### config.mk
export PLATFORM = ihp-sg13g2
export DESIGN_NAME = div_sched_flat
export DESIGN_NICKNAME = d
export VERILOG_FILES = /design/src/rtl/div_sched_if.sv /design/src/rtl/div_sched.sv /design/src/flat_wrapper.sv
export SDC_FILE = /design/constraint.sdc
export NUM_CORES = 1
export LEC_CHECK = 0
export ABC_AREA = 1
export BUFFER_PORTS_ARGS = -buffer_cell sg13g2_buf_2
export CAP_MARGIN = 30
export CORE_MARGIN = 20
export CORE_UTILIZATION = 30
export DETAILED_ROUTE_END_ITERATION = 10
export GPL_TIMING_DRIVEN = 0
export PLACE_DENSITY = 0.5
export SLEW_MARGIN = 20
export SYNTH_ARGS = -nofsm -noshare
export SYNTH_HDL_FRONTEND = slang
export SYNTH_SLANG_ARGS = --single-unit
### constraint.sdc
create_clock -name clk -period 1.73 [get_ports clk]
set_input_delay 0.0865 -clock clk [delete_from_list [all_inputs] [get_ports clk]]
set_output_delay 0.0865 -clock clk [all_outputs]
set_load 0.01 [all_outputs]
### src/rtl/div_sched_if.sv
// Client-side request/response bundle for div_sched: two requesters,
// each with an operand channel and a result channel.
interface div_sched_if #(
  parameter int K = 32
);
  logic [1:0]          req_valid;
  logic [1:0]          req_ready;
  logic [2*(K+32)-1:0] req_x;
  logic [2*K-1:0]      req_d;
  logic [1:0]          rsp_valid;
  logic [1:0]          rsp_ready;
  logic [2*K-1:0]      rsp_q;
  logic [2*K-1:0]      rsp_r;
  logic [1:0]          rsp_ovf;

  modport master (
    output req_valid, req_x, req_d, rsp_ready,
    input  req_ready, rsp_valid, rsp_q, rsp_r, rsp_ovf
  );

  modport slave (
    input  req_valid, req_x, req_d, rsp_ready,
    output req_ready, rsp_valid, rsp_q, rsp_r, rsp_ovf
  );
endinterface

### src/rtl/div_sched.sv
// div_sched: shares one fixed-latency, non-stallable pipelined divider
// between two requesters. Round-robin issue, tag tracking through a
// LAT-deep shift register, and per-requester result FIFOs. A requester
// may only issue while its credit (FIFO occupancy + in-flight ops) is
// below DEPTH, so every result leaving the divider has a slot waiting.
module div_sched #(
  parameter int K     = 32,
  parameter int LAT   = 2,
  parameter int DEPTH = 2
) (
  input  logic          clk,
  input  logic          rstn,
  div_sched_if.slave    bus,
  output logic [K+31:0] div_x,
  output logic [K-1:0]  div_d,
  input  logic [K-1:0]  div_q,
  input  logic [K-1:0]  div_r
);
  localparam int XW = K + 32;
  localparam int CW = $clog2(DEPTH + 1);
  localparam int AW = (DEPTH > 1) ? $clog2(DEPTH) : 1;

  // Which requester was granted most recently; reset value lets 0 win first.
  typedef enum logic {LAST0, LAST1} last_t;

  last_t         last_q;
  logic [CW-1:0] cnt [2];
  logic [1:0]    cand;
  logic [1:0]    grant;
  logic [1:0]    push;
  logic [1:0]    pop;
  logic          govf;

  // In-flight tag pipeline: {valid, id, ovf} per stage
  logic sr_v   [LAT];
  logic sr_id  [LAT];
  logic sr_ovf [LAT];

  // Result FIFOs
  logic [K-1:0]  mq  [2][DEPTH];
  logic [K-1:0]  mr  [2][DEPTH];
  logic          mo  [2][DEPTH];
  logic [AW-1:0] wp  [2];
  logic [AW-1:0] rp  [2];
  logic [CW-1:0] occ [2];

  // Eligibility and round-robin grant; nothing is granted while in reset
  always_comb begin
    cand  = '0;
    grant = '0;
    for (int unsigned i = 0; i < 2; i++)
      cand[i] = bus.req_valid[i] && (cnt[i] < CW'(DEPTH));
    if (!rstn)
      grant = '0;
    else if (cand == 2'b11)
      grant = (last_q == LAST1) ? 2'b01 : 2'b10;
    else
      grant = cand;
  end

  assign bus.req_ready = grant;

  // Drive divider operands from the granted requester, zero when idle
  always_comb begin
    div_x = '0;
    div_d = '0;
    if (grant[0]) begin
      div_x = bus.req_x[0 +: XW];
      div_d = bus.req_d[0 +: K];
    end else if (grant[1]) begin
      div_x = bus.req_x[XW +: XW];
      div_d = bus.req_d[K +: K];
    end
    // Quotient overflows K bits exactly when the upper dividend half >= d
    govf = (div_x[XW-1:32] >= div_d);
  end

  // Last-grant pointer moves only when something is granted
  always_ff @(posedge clk or negedge rstn) begin
    if (!rstn)
      last_q <= LAST1;
    else if (grant[0])
      last_q <= LAST0;
    else if (grant[1])
      last_q <= LAST1;
  end

  // Tag shift register, advanced every cycle alongside the divider pipeline
  always_ff @(posedge clk or negedge rstn) begin
    if (!rstn) begin
      for (int unsigned j = 0; j < unsigned'(LAT); j++) begin
        sr_v[j]   <= 1'b0;
        sr_id[j]  <= 1'b0;
        sr_ovf[j] <= 1'b0;
      end
    end else begin
      sr_v[0]   <= |grant;
      sr_id[0]  <= grant[1];
      sr_ovf[0] <= govf;
      for (int unsigned j = 1; j < unsigned'(LAT); j++) begin
        sr_v[j]   <= sr_v[j-1];
        sr_id[j]  <= sr_id[j-1];
        sr_ovf[j] <= sr_ovf[j-1];
      end
    end
  end

  // Writeback steering and consumer pops
  always_comb begin
    push    = '0;
    pop     = '0;
    push[0] = sr_v[LAT-1] && !sr_id[LAT-1];
    push[1] = sr_v[LAT-1] &&  sr_id[LAT-1];
    pop     = bus.rsp_valid & bus.rsp_ready;
  end

  // Credit counters: +1 on grant, -1 on pop, both cancel
  always_ff @(posedge clk or negedge rstn) begin
    if (!rstn) begin
      for (int unsigned i = 0; i < 2; i++)
        cnt[i] <= '0;
    end else begin
      for (int unsigned i = 0; i < 2; i++) begin
        if (grant[i] && !pop[i])
          cnt[i] <= cnt[i] + CW'(1);
        else if (!grant[i] && pop[i])
          cnt[i] <= cnt[i] - CW'(1);
      end
    end
  end

  // FIFO pointers and occupancy
  always_ff @(posedge clk or negedge rstn) begin
    if (!rstn) begin
      for (int unsigned i = 0; i < 2; i++) begin
        wp[i]  <= '0;
        rp[i]  <= '0;
        occ[i] <= '0;
      end
    end else begin
      for (int unsigned i = 0; i < 2; i++) begin
        if (push[i])
          wp[i] <= (wp[i] == AW'(DEPTH - 1)) ? '0 : wp[i] + AW'(1);
        if (pop[i])
          rp[i] <= (rp[i] == AW'(DEPTH - 1)) ? '0 : rp[i] + AW'(1);
        if (push[i] && !pop[i])
          occ[i] <= occ[i] + CW'(1);
        else if (!push[i] && pop[i])
          occ[i] <= occ[i] - CW'(1);
      end
    end
  end

  // FIFO storage; contents are don't-care while empty, outputs are gated
  always_ff @(posedge clk) begin
    for (int unsigned i = 0; i < 2; i++) begin
      if (push[i]) begin
        mq[i][wp[i]] <= div_q;
        mr[i][wp[i]] <= div_r;
        mo[i][wp[i]] <= sr_ovf[LAT-1];
      end
    end
  end

  // Head-of-FIFO presentation, forced to zero when empty
  always_comb begin
    bus.rsp_valid = '0;
    bus.rsp_q     = '0;
    bus.rsp_r     = '0;
    bus.rsp_ovf   = '0;
    for (int unsigned i = 0; i < 2; i++) begin
      if (occ[i] != '0) begin
        bus.rsp_valid[i]     = 1'b1;
        bus.rsp_q[i*K +: K]  = mq[i][rp[i]];
        bus.rsp_r[i*K +: K]  = mr[i][rp[i]];
        bus.rsp_ovf[i]       = mo[i][rp[i]];
      end
    end
  end

endmodule

### src/flat_wrapper.sv
// flat-port wrapper written by rule: the top's interface ports become plain ports
module div_sched_flat 
#(
  parameter int K     = 32,
  parameter int LAT   = 2,
  parameter int DEPTH = 2
)
  (clk, rstn, div_x, div_d, div_q, div_r, bus_req_valid, bus_req_x, bus_req_d, bus_rsp_ready, bus_req_ready, bus_rsp_valid, bus_rsp_q, bus_rsp_r, bus_rsp_ovf);
  div_sched_if #(.K(K)) bus_i ();
  input  logic clk;
  input  logic rstn;
  output logic [K+31:0] div_x;
  output logic [K-1:0] div_d;
  input  logic [K-1:0] div_q;
  input  logic [K-1:0] div_r;
  input wire logic [$bits(bus_i.req_valid)-1:0] bus_req_valid;
  input wire logic [$bits(bus_i.req_x)-1:0] bus_req_x;
  input wire logic [$bits(bus_i.req_d)-1:0] bus_req_d;
  input wire logic [$bits(bus_i.rsp_ready)-1:0] bus_rsp_ready;
  output wire logic [$bits(bus_i.req_ready)-1:0] bus_req_ready;
  output wire logic [$bits(bus_i.rsp_valid)-1:0] bus_rsp_valid;
  output wire logic [$bits(bus_i.rsp_q)-1:0] bus_rsp_q;
  output wire logic [$bits(bus_i.rsp_r)-1:0] bus_rsp_r;
  output wire logic [$bits(bus_i.rsp_ovf)-1:0] bus_rsp_ovf;
  assign bus_i.req_valid = bus_req_valid;
  assign bus_i.req_x = bus_req_x;
  assign bus_i.req_d = bus_req_d;
  assign bus_i.rsp_ready = bus_rsp_ready;
  assign bus_req_ready = bus_i.req_ready;
  assign bus_rsp_valid = bus_i.rsp_valid;
  assign bus_rsp_q = bus_i.rsp_q;
  assign bus_rsp_r = bus_i.rsp_r;
  assign bus_rsp_ovf = bus_i.rsp_ovf;
  div_sched #(.K(K), .LAT(LAT), .DEPTH(DEPTH)) u_core (.clk(clk), .rstn(rstn), .bus(bus_i), .div_x(div_x), .div_d(div_d), .div_q(div_q), .div_r(div_r));
endmodule
==> results by group, run 1 <==
Status
  – Outcome: complete, but fails checks
  – Failing checks: negative setup slack

GRT
  – GRT Resource Usage Total: 0.0999
  – Vias in the first global route: 15.7k
  – Overflow left after global routing: 0
  – Initial antenna violation count: 0
  – Largest net degree at the start of global routing: 9
  – Global-route wire length before repair: 125,000 um

Timing
  – Period utilisation layout: 1.08
  – Pins over their fanout limit: 0
  – Worst Slack Setup Final: -0.141 ns
  – Setup Viol. Count Final: 1
  – Fmax: 534 MHz
  – RSZ-0062 raised after global routing: true
  – Clock skew: 0.00408 ns
  – Slew HR: 0.884
  – Least-Margin Pin Slew: 0.290 ns
  – Tmin final: 1.87 ns
  – Fin. Hold Viols: 0
  – Final Max Tran Viols: 0

Drt
  – Drt pass-1 iters: 5
  – Final WL: 88,100 um
  – Vias per cell: 5.33
  – Post-route ant nets: 0
  – Vias: 14.8k
  – Remaining DRCs: 0
  – Initial DRC count: 683
  – Avg WL per Cell: 31.6 um

Logic synthesis
  – Synth Flop Type: dfrbpq_1
  – Post-Synthesis Cells: 1,806
  – Library cells used by synthesis: 31
  – Area contributors post-synth: dfrbpq_1 (53%), o21ai_1 (16%), nand2_1 (9.7%)
  – Ys Warns: 1
  – Yosys reg bits: 279
  – Cell taking the most area after synthesis: dfrbpq_1
  – Synth top area share: 0.526
  – Mean post-synth cell area: 14.4 um^2
  – Post-Syn Area: 26,000 um^2
  – Post-synthesis sequential area ratio: 0.526

Job
  – Max-cap violations: 0

Power and ir drop
  – Sw frac: 0.312
  – P per Cell Area: 833 nW/um^2
  – Total power: 0.0310 W
  – Clk pwr share: 0.199
  – Power share of the combinational group: 0.358
  – Seq pwr share: 0.443
  – P_int: 0.0213 W
  – VDD IR max: 15.4 mV
  – Static leakage: 3250 nW
  – NetSw: 0.00967 W

Place
  – Post-DP Area: 33,200 um^2
  – Post-detail-place hpwl: 72,800 um
  – Setup WS pre-CTS: -1.54 ns
  – RD Place Congestion: 0.673
  – DP Cell Count: 2,678
  – IO buf count: 491

Setup path
  – Critical R2R Launch: u_core.cnt[1]
  – Crit path max fanout: 8
  – WP data required: 1.88 ns
  – Worst Path Class, Setup: input port to flip-flop
  – Worst Path Arrival: 2.02 ns
  – CP startpoint: rstn
  – CP max stage delay: 0.14 ns
  – Critical Path End Type: flip-flop
  – Slowest cell on crit path: buf_2
  – CP Buf/Inv Count: 8
  – Startpoint types: input port
  – Critical Path Most Common Cell: nand2_1
  – Crit-path leading delay family: simple AND/OR/NAND/NOR gates
  – Cell Chain, Critical Path: buf_2, buf_8, buf_4, nand3_1, buf_4, nor2_2, buf_8, buf_16, buf_16, buf_1, nand2_1, o21ai_1, nor2_2, nor2_1, nor2b_1, nand2_1, nand2_1, nand2_1, nand2b_1, nand2_1, nand2b_1, a21oi_2, nand2_2

Floorplan
  – DIE AREA: 112,000 um^2
  – Tap cells: 0
  – Chip width: 334 um
  – Placement Rows: 77
  – Core Box Area: 85,600 um^2
  – Initial Util: 0.304
  – DIE HEIGHT: 334 um
  – I/O pin count: 492

Worst hold path
  – Hold path start: bus_rsp_ready[0]
  – Hold crit path type: input port to flip-flop

Layout
  – Nets@finish: 3,041
  – Commonest cells after routing, fill and taps aside: buf_2 (519), o21ai_1 (445), nand2_1 (319)
  – Post-Layout Inst Area: 37,200 um^2
  – Most common cell after layout, fill and taps aside: buf_2
  – P&R area growth vs syn: 42.9%
  – Post-Layout Cell Count: 2,784
  – Share of cells above drive strength 1: 0.247

Clock tree
  – Root Buffer: buf_16
  – CTS tree: done
  – CTS H-Tree Depth: 3
  – Clock-pin slew on the worst setup and hold paths: 0.02 ns
  – Clk sink count: 279
  – CTS Buf Count: 44
  – Clock Latency Late Sink: 0.27 ns
  – Clock Path Buffers: 3
  – CTS Hold Bufs: 0
repair_timing:
item | CTS | global route
endpoints found under the setup margin | 205 | 187
cloned | 0 | 0
resized for setup | 124 | 75
setup buffers | 45 | 26
pin swaps | 30 | 19
worst min-delay path, cell delays in order:
cell and delay [ns]:
buf_2 0.06, nand2_1 0.07, xnor2_1 0.07
Yosys cell counts (all sizes together) (6+ instances only):
cell type / instances
o21ai: 445
nand2: 356
inv: 310
dfrbpq: 279
a21oi: 140
buf: 125
a22oi: 52
nor2: 34
xnor2: 14
nand3: 12
nand2b: 11
nor2b: 10
nor3: 6
stage by stage:
stage / TNS, ns / hold WS (ns) / util
after floorplan: 0 / 0.184 / -
after global placement: -0.900 / 0.186 / 0.378
after detailed placement: -83.14 / 0.184 / 0.388
after CTS: -0.0642 / 0.0223 / 0.426
after global routing: -1.07 / 0.0222 / 0.434
final: -0.141 / 0.0552 / 0.434
sequential cells by signal (all words and copies together) (netlist names):
register       flops
u_core.mo          4
u_core.cnt         4
u_core.mr        128
u_core.wp          2
u_core.last_q      1
u_core.sr_ovf      2
u_core.sr_id       2
u_core.rp          2
u_core.mq        128
u_core.occ         4
u_core.sr_v        2
worst paths after layout:
kind	to	slack, ns	cells after the start
worst max-delay path	u_core.sr_ovf[1]	-0.14	23
worst max register to register	u_core.sr_ovf[1]	-0.12	21
max in group asynchronous	u_core.cnt[0]	1.39	3
worst min register to register	u_core.sr_ovf[0]	0.19	0
min in group asynchronous	u_core.rp[0]	0.09	1
worst min-delay path	u_core.rp[1]	0.06	3
power by group through the flow:
stage	Clock [W]	Combinational (W)	Sequential (W)
after floorplan	0	0.00537	0.0135
after global placement	0	0.0101	0.0137
after detailed placement	0	0.0106	0.0137
after CTS	0.00624	0.0110	0.0137
after global routing	0.00649	0.0124	0.0139
final	0.00617	0.0111	0.0137
layer usage:
layer | global-route usage | vias up | wire length [um]
Metal4 | 0.00410 | 4 | 2610
Metal1 | - | 7744 | -
Metal5 | 0 | - | 7
Metal3 | 0.169 | 299 | 41200
Metal2 | 0.233 | 6800 | 44200
cells by family (layout without fill, tap and decap cells):
family | Yosys count | count (layout) | synth area share
xor+xnor | 16 | 16 | 0.00893
compound gates | 638 | 638 | 0.227
flops | 279 | 279 | 0.526
buf+inv | 435 | 1153 | 0.110
simple gates | 437 | 437 | 0.129
other cells | 1 | 261 | 0.000279
cell type report:
type	count	area [um^2]
tie cells	260	1890
flip-flops and latches	279	13700
fillers	5481	48500
clock buffers	49	2220
multi-input cells	1091	9660
diodes	1	5.44
clock inverters	1	5.44
inverters	310	1720
plain buffers	122	1440
repair buffers	671	6570
(Power assumes the default switching activity.)
==> inputs of run 2 (changes only) <==
--- a/config.mk
+++ b/config.mk
@@ -9,10 +9,10 @@
 export BUFFER_PORTS_ARGS = -buffer_cell sg13g2_buf_2
 export CAP_MARGIN = 30
 export CORE_MARGIN = 20
-export CORE_UTILIZATION = 30
+export CORE_UTILIZATION = 45
 export DETAILED_ROUTE_END_ITERATION = 10
 export GPL_TIMING_DRIVEN = 0
-export PLACE_DENSITY = 0.5
+export PLACE_DENSITY = 0.71
 export SLEW_MARGIN = 20
 export SYNTH_ARGS = -nofsm -noshare
 export SYNTH_HDL_FRONTEND = slang
==> results by group, run 2 (synthesis gave the netlist of run 1 again) <==
Status
  – Outcome: complete, but fails checks
  – Failing checks: negative setup slack

Job
  – Max-cap violations: 0 (unchanged)

Setup path
  – Worst reg-to-reg path cell count: 19 (-9.5%)
  – Worst Path Arrival: 2.10 ns (+0.08 ns)
  – Worst Path Class, Setup: flip-flop to flip-flop
  – Worst reg2reg path endpoint: u_core.sr_ovf[1]
  – Critical R2R Launch: u_core.cnt[1]
  – CP startpoint: u_core.cnt[1]
  – End of the critical path: u_core.sr_ovf[1]
  – Crit path max fanout: 6 (-2)
  – WP data required: 1.92 ns (+0.04 ns)
  – Critical Path End Type: flip-flop
  – R2R setup slack: -0.18 ns (-0.06 ns)
  – Startpoint types: flip-flop

GRT
  – Vias in the first global route: 15.8k (+0.66%)
  – Overflow left after global routing: 0 (unchanged)
  – GRT Resource Usage Total: 0.136 (+0.0356)
  – Initial antenna violation count: 0 (unchanged)
  – Largest net degree at the start of global routing: 9 (unchanged)
  – Global-route wire length before repair: 120,000 um (-3.7%)

Drt
  – Final WL: 84,900 um (-3.5%)
  – Drt pass-1 iters: 5 (unchanged)
  – Avg WL per Cell: 30.4 um (-3.9%)
  – Initial DRC count: 1,156 (+69%)
  – Remaining DRCs: 0 (unchanged)
  – Post-route ant nets: 0 (unchanged)
  – Vias per cell: 5.62 (+5.4%)
  – Vias: 15.7k (+5.8%)

Floorplan
  – I/O pin count: 492 (unchanged)
  – Initial Util: 0.462 (+0.159)
  – DIE AREA: 78,600 um^2 (-30%)
  – Tap cells: 0 (unchanged)
  – Chip width: 280 um (-16%)
  – Core Box Area: 56,200 um^2 (-34%)
  – DIE HEIGHT: 280 um (-16%)
  – Placement Rows: 62 (-19%)

Layout
  – Commonest cells after routing, fill and taps aside: buf_2 (515), o21ai_1 (445), nand2_1 (313)
  – Final core occ: 0.659 (+0.225)
  – Nets@finish: 3,052 (+0.36%)
  – Most common cell after layout, fill and taps aside: buf_2
  – Share of cells above drive strength 1: 0.250 (+0.00296)
  – # diodes: 0 (-1)
  – P&R area growth vs syn: 42.6%

Timing
  – Fin. Hold Viols: 0 (unchanged)
  – Tmin final: 1.91 ns (+0.0335 ns)
  – Least-Margin Pin Slew: 0.286 ns (-0.00457 ns)
  – Worst Slack Setup Final: -0.175 ns (-0.0335 ns)
  – Pins over their fanout limit: 0 (unchanged)
  – Period utilisation layout: 1.10 (+0.0194)
  – Clock skew: 0.00923 ns (+0.00514 ns)
  – Fmax: 525 MHz (-1.8%)
  – Final Max Tran Viols: 0 (unchanged)
  – Setup Viol. Count Final: 28 (+27)
  – RSZ-0062 raised after global routing: true
  – Slew HR: 0.886 (+0.00182)
  – WHS: 0.0265 ns (-0.0287 ns)

Power and ir drop
  – Static leakage: 1480 nW (-54%)
  – P per Cell Area: 819 nW/um^2 (-1.7%)
  – VDD IR max: 13.7 mV (-12%)

Clock tree
  – Clock Path Buffers: 3 (unchanged)
  – Clock-pin slew on the worst setup and hold paths: 0.03 ns (about the same)
  – Root Buffer: buf_8
  – CTS H-Tree Depth: 3 (unchanged)
  – Clk sink count: 279 (unchanged)
  – Clock Latency Late Sink: 0.31 ns (+0.04 ns)
  – CTS tree: done
  – CTS Buf Count: 44 (unchanged)

Place
  – RD Place Congestion: 0.758 (+13%)
  – IO buf count: 491 (unchanged)
  – Post-detail-place hpwl: 69,000 um (-5.2%)

Worst hold path
  – Hold crit path type: input port to flip-flop
-- run 2: metal layers --
layer | up-vias | track usage | routed length, um
Metal1 | 7757 | - | -
Metal2 | 7246 | 0.315 | 40900
Metal3 | 685 | 0.225 | 38600
Metal4 | 20 | 0.0111 | 5340
Metal5 | - | 0 | 119
-- run 2: stage by stage --
step	std cells	setup WS, ns	power (W)	instance area [um^2]	TNS (ns)
final	2794	-0.175	0.0304	37100	-1.18
after detailed placement	2677	-1.61	0.0240	33200	-81.72
after global placement	2556	-0.307	0.0233	32300	-0.307
after CTS	2774	-0.135	0.0302	36500	-1.13
after floorplan	2065	0.144	0.0189	27900	0
after global routing	2794	-0.261	0.0320	37100	-4.96
-- run 2: worst min path at each step --
stage | cells after the start | from | endpoint
2_1_floorplan | 0 | rstn | u_core.cnt[0]
4_1_cts | 3 | div_q[11] | u_core.mq[0][75]
3_3_place_gp | 0 | u_core.sr_ovf[1] | u_core.sr_ovf[0]
5_1_grt | 3 | div_r[2] | u_core.mr[0][66]
6_report | 3 | div_r[16] | u_core.mr[0][48]
3_5_place_dp | 0 | u_core.sr_v[1] | u_core.sr_v[0]
-- run 2: final cells by class --
cell class	count	area [um^2]
Multi-Input combinational cell	1091	9640
Clock buffer	49	2030
Sequential cell	279	13700
Inverter	310	1730
Buffer	121	1360
Clock inverter	1	5.44
Fill cell	2848	19200
Timing Repair Buffer	683	6760
Tie cell	260	1890
-- run 2: where the power goes --
group | internal, W | switching (W)
registers | 0.0128 | 0.000968
clock network | 0.00373 | 0.00193
logic | 0.00442 | 0.00657
-- run 2: critical path: stages, from the launching register on --
cell	delay (ns)
dfrbpq_2	0.19
inv_4	0.03
nand3_1	0.09
buf_4	0.11
nor2_2	0.11
buf_8	0.11
buf_16	0.07
buf_16	0.06
buf_16	0.07
buf_1	0.11
a22oi_1	0.14
a22oi_1	0.15
nand2b_1	0.09
nor4_2	0.14
nand2_2	0.08
nand2_2	0.05
nand2_2	0.05
nand2_2	0.04
nand2_2	0.06
nand2_2	0.03
-- run 2: what timing repair did --
action,in CTS,in global routing
hold endpoints to repair,3,11
gates resized for setup,130,83
setup endpoints to repair,184,191
hold buffers,1,3
pin swaps,20,24
setup buffers,50,28
==> inputs of run 3 (changes only) <==
--- a/config.mk
+++ b/config.mk
@@ -6,13 +6,13 @@
 export NUM_CORES = 1
 export LEC_CHECK = 0
 export ABC_AREA = 1
-export BUFFER_PORTS_ARGS = -buffer_cell sg13g2_buf_2
+export BUFFER_PORTS_ARGS = -buffer_cell sg13g2_buf_4
 export CAP_MARGIN = 30
 export CORE_MARGIN = 20
 export CORE_UTILIZATION = 45
 export DETAILED_ROUTE_END_ITERATION = 10
 export GPL_TIMING_DRIVEN = 0
-export PLACE_DENSITY = 0.71
+export PLACE_DENSITY = 0.74
 export SLEW_MARGIN = 20
 export SYNTH_ARGS = -nofsm -noshare
 export SYNTH_HDL_FRONTEND = slang
==> constraint.sdc (replaced) <==
create_clock -name clk -period 1.7 [get_ports clk]
set_input_delay 0.085 -clock clk [delete_from_list [all_inputs] [get_ports clk]]
set_output_delay 0.085 -clock clk [all_outputs]
set_load 0.01 [all_outputs]
==> results by group, run 3 (synthesis gave the netlist of run 1 again) <==
Floorplan
  – Chip width: 280 um (unchanged)
  – I/O pin count: 492 (unchanged)
  – Placement Rows: 62 (unchanged)
  – DIE AREA: 78,600 um^2 (unchanged)
  – DIE HEIGHT: 280 um (unchanged)
  – Core Box Area: 56,200 um^2 (unchanged)
  – Tap cells: 0 (unchanged)
  – Initial Util: 0.462 (unchanged)

Drt
  – Post-route ant nets: 0 (unchanged)
  – Drt pass-1 iters: 8 (+3)
  – Vias per cell: 5.66 (+0.64%)
  – Avg WL per Cell: 31.9 um (+4.8%)
  – Initial DRC count: 986 (-15%)
  – Final WL: 89,000 um (+4.8%)
  – Vias: 15.8k (+0.64%)
  – Remaining DRCs: 0 (unchanged)

Clock tree
  – Root Buffer: buf_8
  – CTS H-Tree Depth: 3 (unchanged)
  – Clk sink count: 279 (unchanged)
  – Clock Latency Late Sink: 0.31 ns (about the same)
  – Clock Path Buffers: 3 (unchanged)
  – Clock-pin slew on the worst setup and hold paths: 0.03 ns (about the same)
  – CTS tree: done
  – CTS Buf Count: 44 (unchanged)

Place
  – Post-detail-place hpwl: 72,600 um (+5.1%)
  – Setup WS pre-CTS: -1.30 ns (+0.308 ns)
  – IO buf count: 491 (unchanged)
  – Post-DP Area: 35,900 um^2 (+8.1%)
  – DP Cell Count: 2,678 (+0.037%)
  – RD Place Congestion: 0.750 (-1.0%)

Setup path
  – Slowest cell on crit path: dfrbpq_2
  – Worst Path Class, Setup: flip-flop to flip-flop
  – R2R setup slack: -0.22 ns (-0.04 ns)
  – CP max stage delay: 0.19 ns (about the same)
  – Critical Path Most Common Cell: nand2_2
  – Critical Path End Type: flip-flop
  – Crit path max fanout: 7 (+1)
  – Crit-path leading delay family: simple AND/OR/NAND/NOR gates
  – Worst Path Arrival: 2.11 ns (about the same)
  – Startpoint types: flip-flop
  – Cell Chain, Critical Path: inv_4, nand3_1, buf_4, nor2_2, buf_2, buf_8, buf_16, buf_16, buf_16, nand2_2, o21ai_1, nand2b_1, nand4_1, nor4_2, nand2_2, nand2_2, nand2_2, nand2_2, nand2_2, nand2_2
  – CP Buf/Inv Count: 7 (unchanged)
  – WP data required: 1.89 ns (-0.03 ns)

GRT
  – Initial antenna violation count: 0 (unchanged)
  – Global-route wire length before repair: 126,000 um (+5.4%)
  – Vias in the first global route: 15.9k (+0.77%)
  – Largest net degree at the start of global routing: 9 (unchanged)
  – Overflow left after global routing: 0 (unchanged)
  – GRT Resource Usage Total: 0.144 (+0.00838)

Power and ir drop
  – Total power: 0.0326 W (+7.2%)
  – Static leakage: 1400 nW (-5.4%)
  – VDD IR max: 15.5 mV (+14%)
  – P per Cell Area: 815 nW/um^2 (-0.57%)

Layout
  – Fillers: 2,578 (-9.5%)
  – Post-Layout Inst Area: 40,000 um^2 (+7.9%)
  – Commonest cells after routing, fill and taps aside: buf_4 (498), o21ai_1 (445), nand2_1 (311)
  – # diodes: 0 (unchanged)
  – Share of cells above drive strength 1: 0.252 (+0.00215)
  – Most common cell after layout, fill and taps aside: buf_4
  – Nets@finish: 3,052 (unchanged)
  – P&R area growth vs syn: 53.8%
  – Post-Layout Cell Count: 2,794 (unchanged)

Timing
  – Slew HR: 0.895 (+0.00932)
  – Tmin final: 1.92 ns (+0.0115 ns)
  – RSZ-0062 raised after global routing: true
  – Least-Margin Pin Slew: 0.262 ns (-0.0234 ns)
  – Worst Slack Setup Final: -0.216 ns (-0.0415 ns)
  – Setup Viol. Count Final: 28 (unchanged)
  – Fin. Hold Viols: 0 (unchanged)
  – Fmax: 522 MHz (-0.60%)
  – Final Max Tran Viols: 0 (unchanged)
  – Pins over their fanout limit: 0 (unchanged)
  – Clock skew: 0.00753 ns (-0.00170 ns)
  – Period utilisation layout: 1.13 (+0.0262)

Job
  – Max-cap violations: 0 (unchanged)

Status
  – Failing checks: negative setup slack
  – Outcome: complete, but fails checks

Worst hold path
  – Hold crit path type: input port to flip-flop
[run 3: layout make-up]
class / count / area, um^2 / area share
sequential: 279 / 13700 / 0.342
multi-input combinational: 1091 / 9670 / 0.242
timing repair buffer: 684 / 9620 / 0.241
clock buffer: 49 / 2030 / 0.0507
tie: 260 / 1890 / 0.0472
inverter: 310 / 1730 / 0.0432
buffer: 120 / 1380 / 0.0344
clock inverter: 1 / 5.44 / 0.000136
[run 3: repair_timing]
item,CTS,global route
setup buffers,53,28
setup endpoints to repair,170,218
pin swaps,24,12
hold buffers,2,2
gates resized for setup,144,83
endpoints found under the hold margin,3,3
[run 3: layer usage]
metal	global-route usage	wire, um	part of all wire	vias to the layer above
Metal1	-	-	-	7749
Metal2	0.345	43600	0.49	7369
Metal3	0.233	39700	0.45	665
Metal4	0.00982	5580	0.063	25
Metal5	0	158	0.0018	-
[run 3: final timing paths]
path | depth (start not counted) | end | from
max in group asynchronous | 3 | u_core.occ[3] | rstn
min reg2reg | 0 | u_core.sr_v[0] | u_core.sr_v[1]
min in group asynchronous | 2 | u_core.wp[1] | rstn
max reg2reg | 20 | u_core.sr_ovf[1] | u_core.cnt[1]
max | 20 | u_core.sr_ovf[1] | u_core.cnt[1]
min | 3 | u_core.rp[1] | bus_rsp_ready[0]
[run 3: report_power, final]
part           internal, W  switching (W)
Clock              0.00379        0.00196
Combinational      0.00587        0.00693
Sequential          0.0130        0.00103
Total               0.0226        0.00993
[run 3: worst min-delay path, delay by kind of cell]
kind	cells	cell delay (ns)
simple gates	1	0.06
xor+xnor	1	0.08
buf+inv	1	0.06
[run 3: per-stage QoR]
stage,TNS (ns),hold WS [ns],util
floorplan,0,0.182,-
detailed placement,-54.38,0.184,0.638
finish,-1.15,0.0187,0.711
CTS,-0.363,0.00289,0.700
global placement,-0.206,0.185,0.622
global route,-6.01,0.0000566,0.711
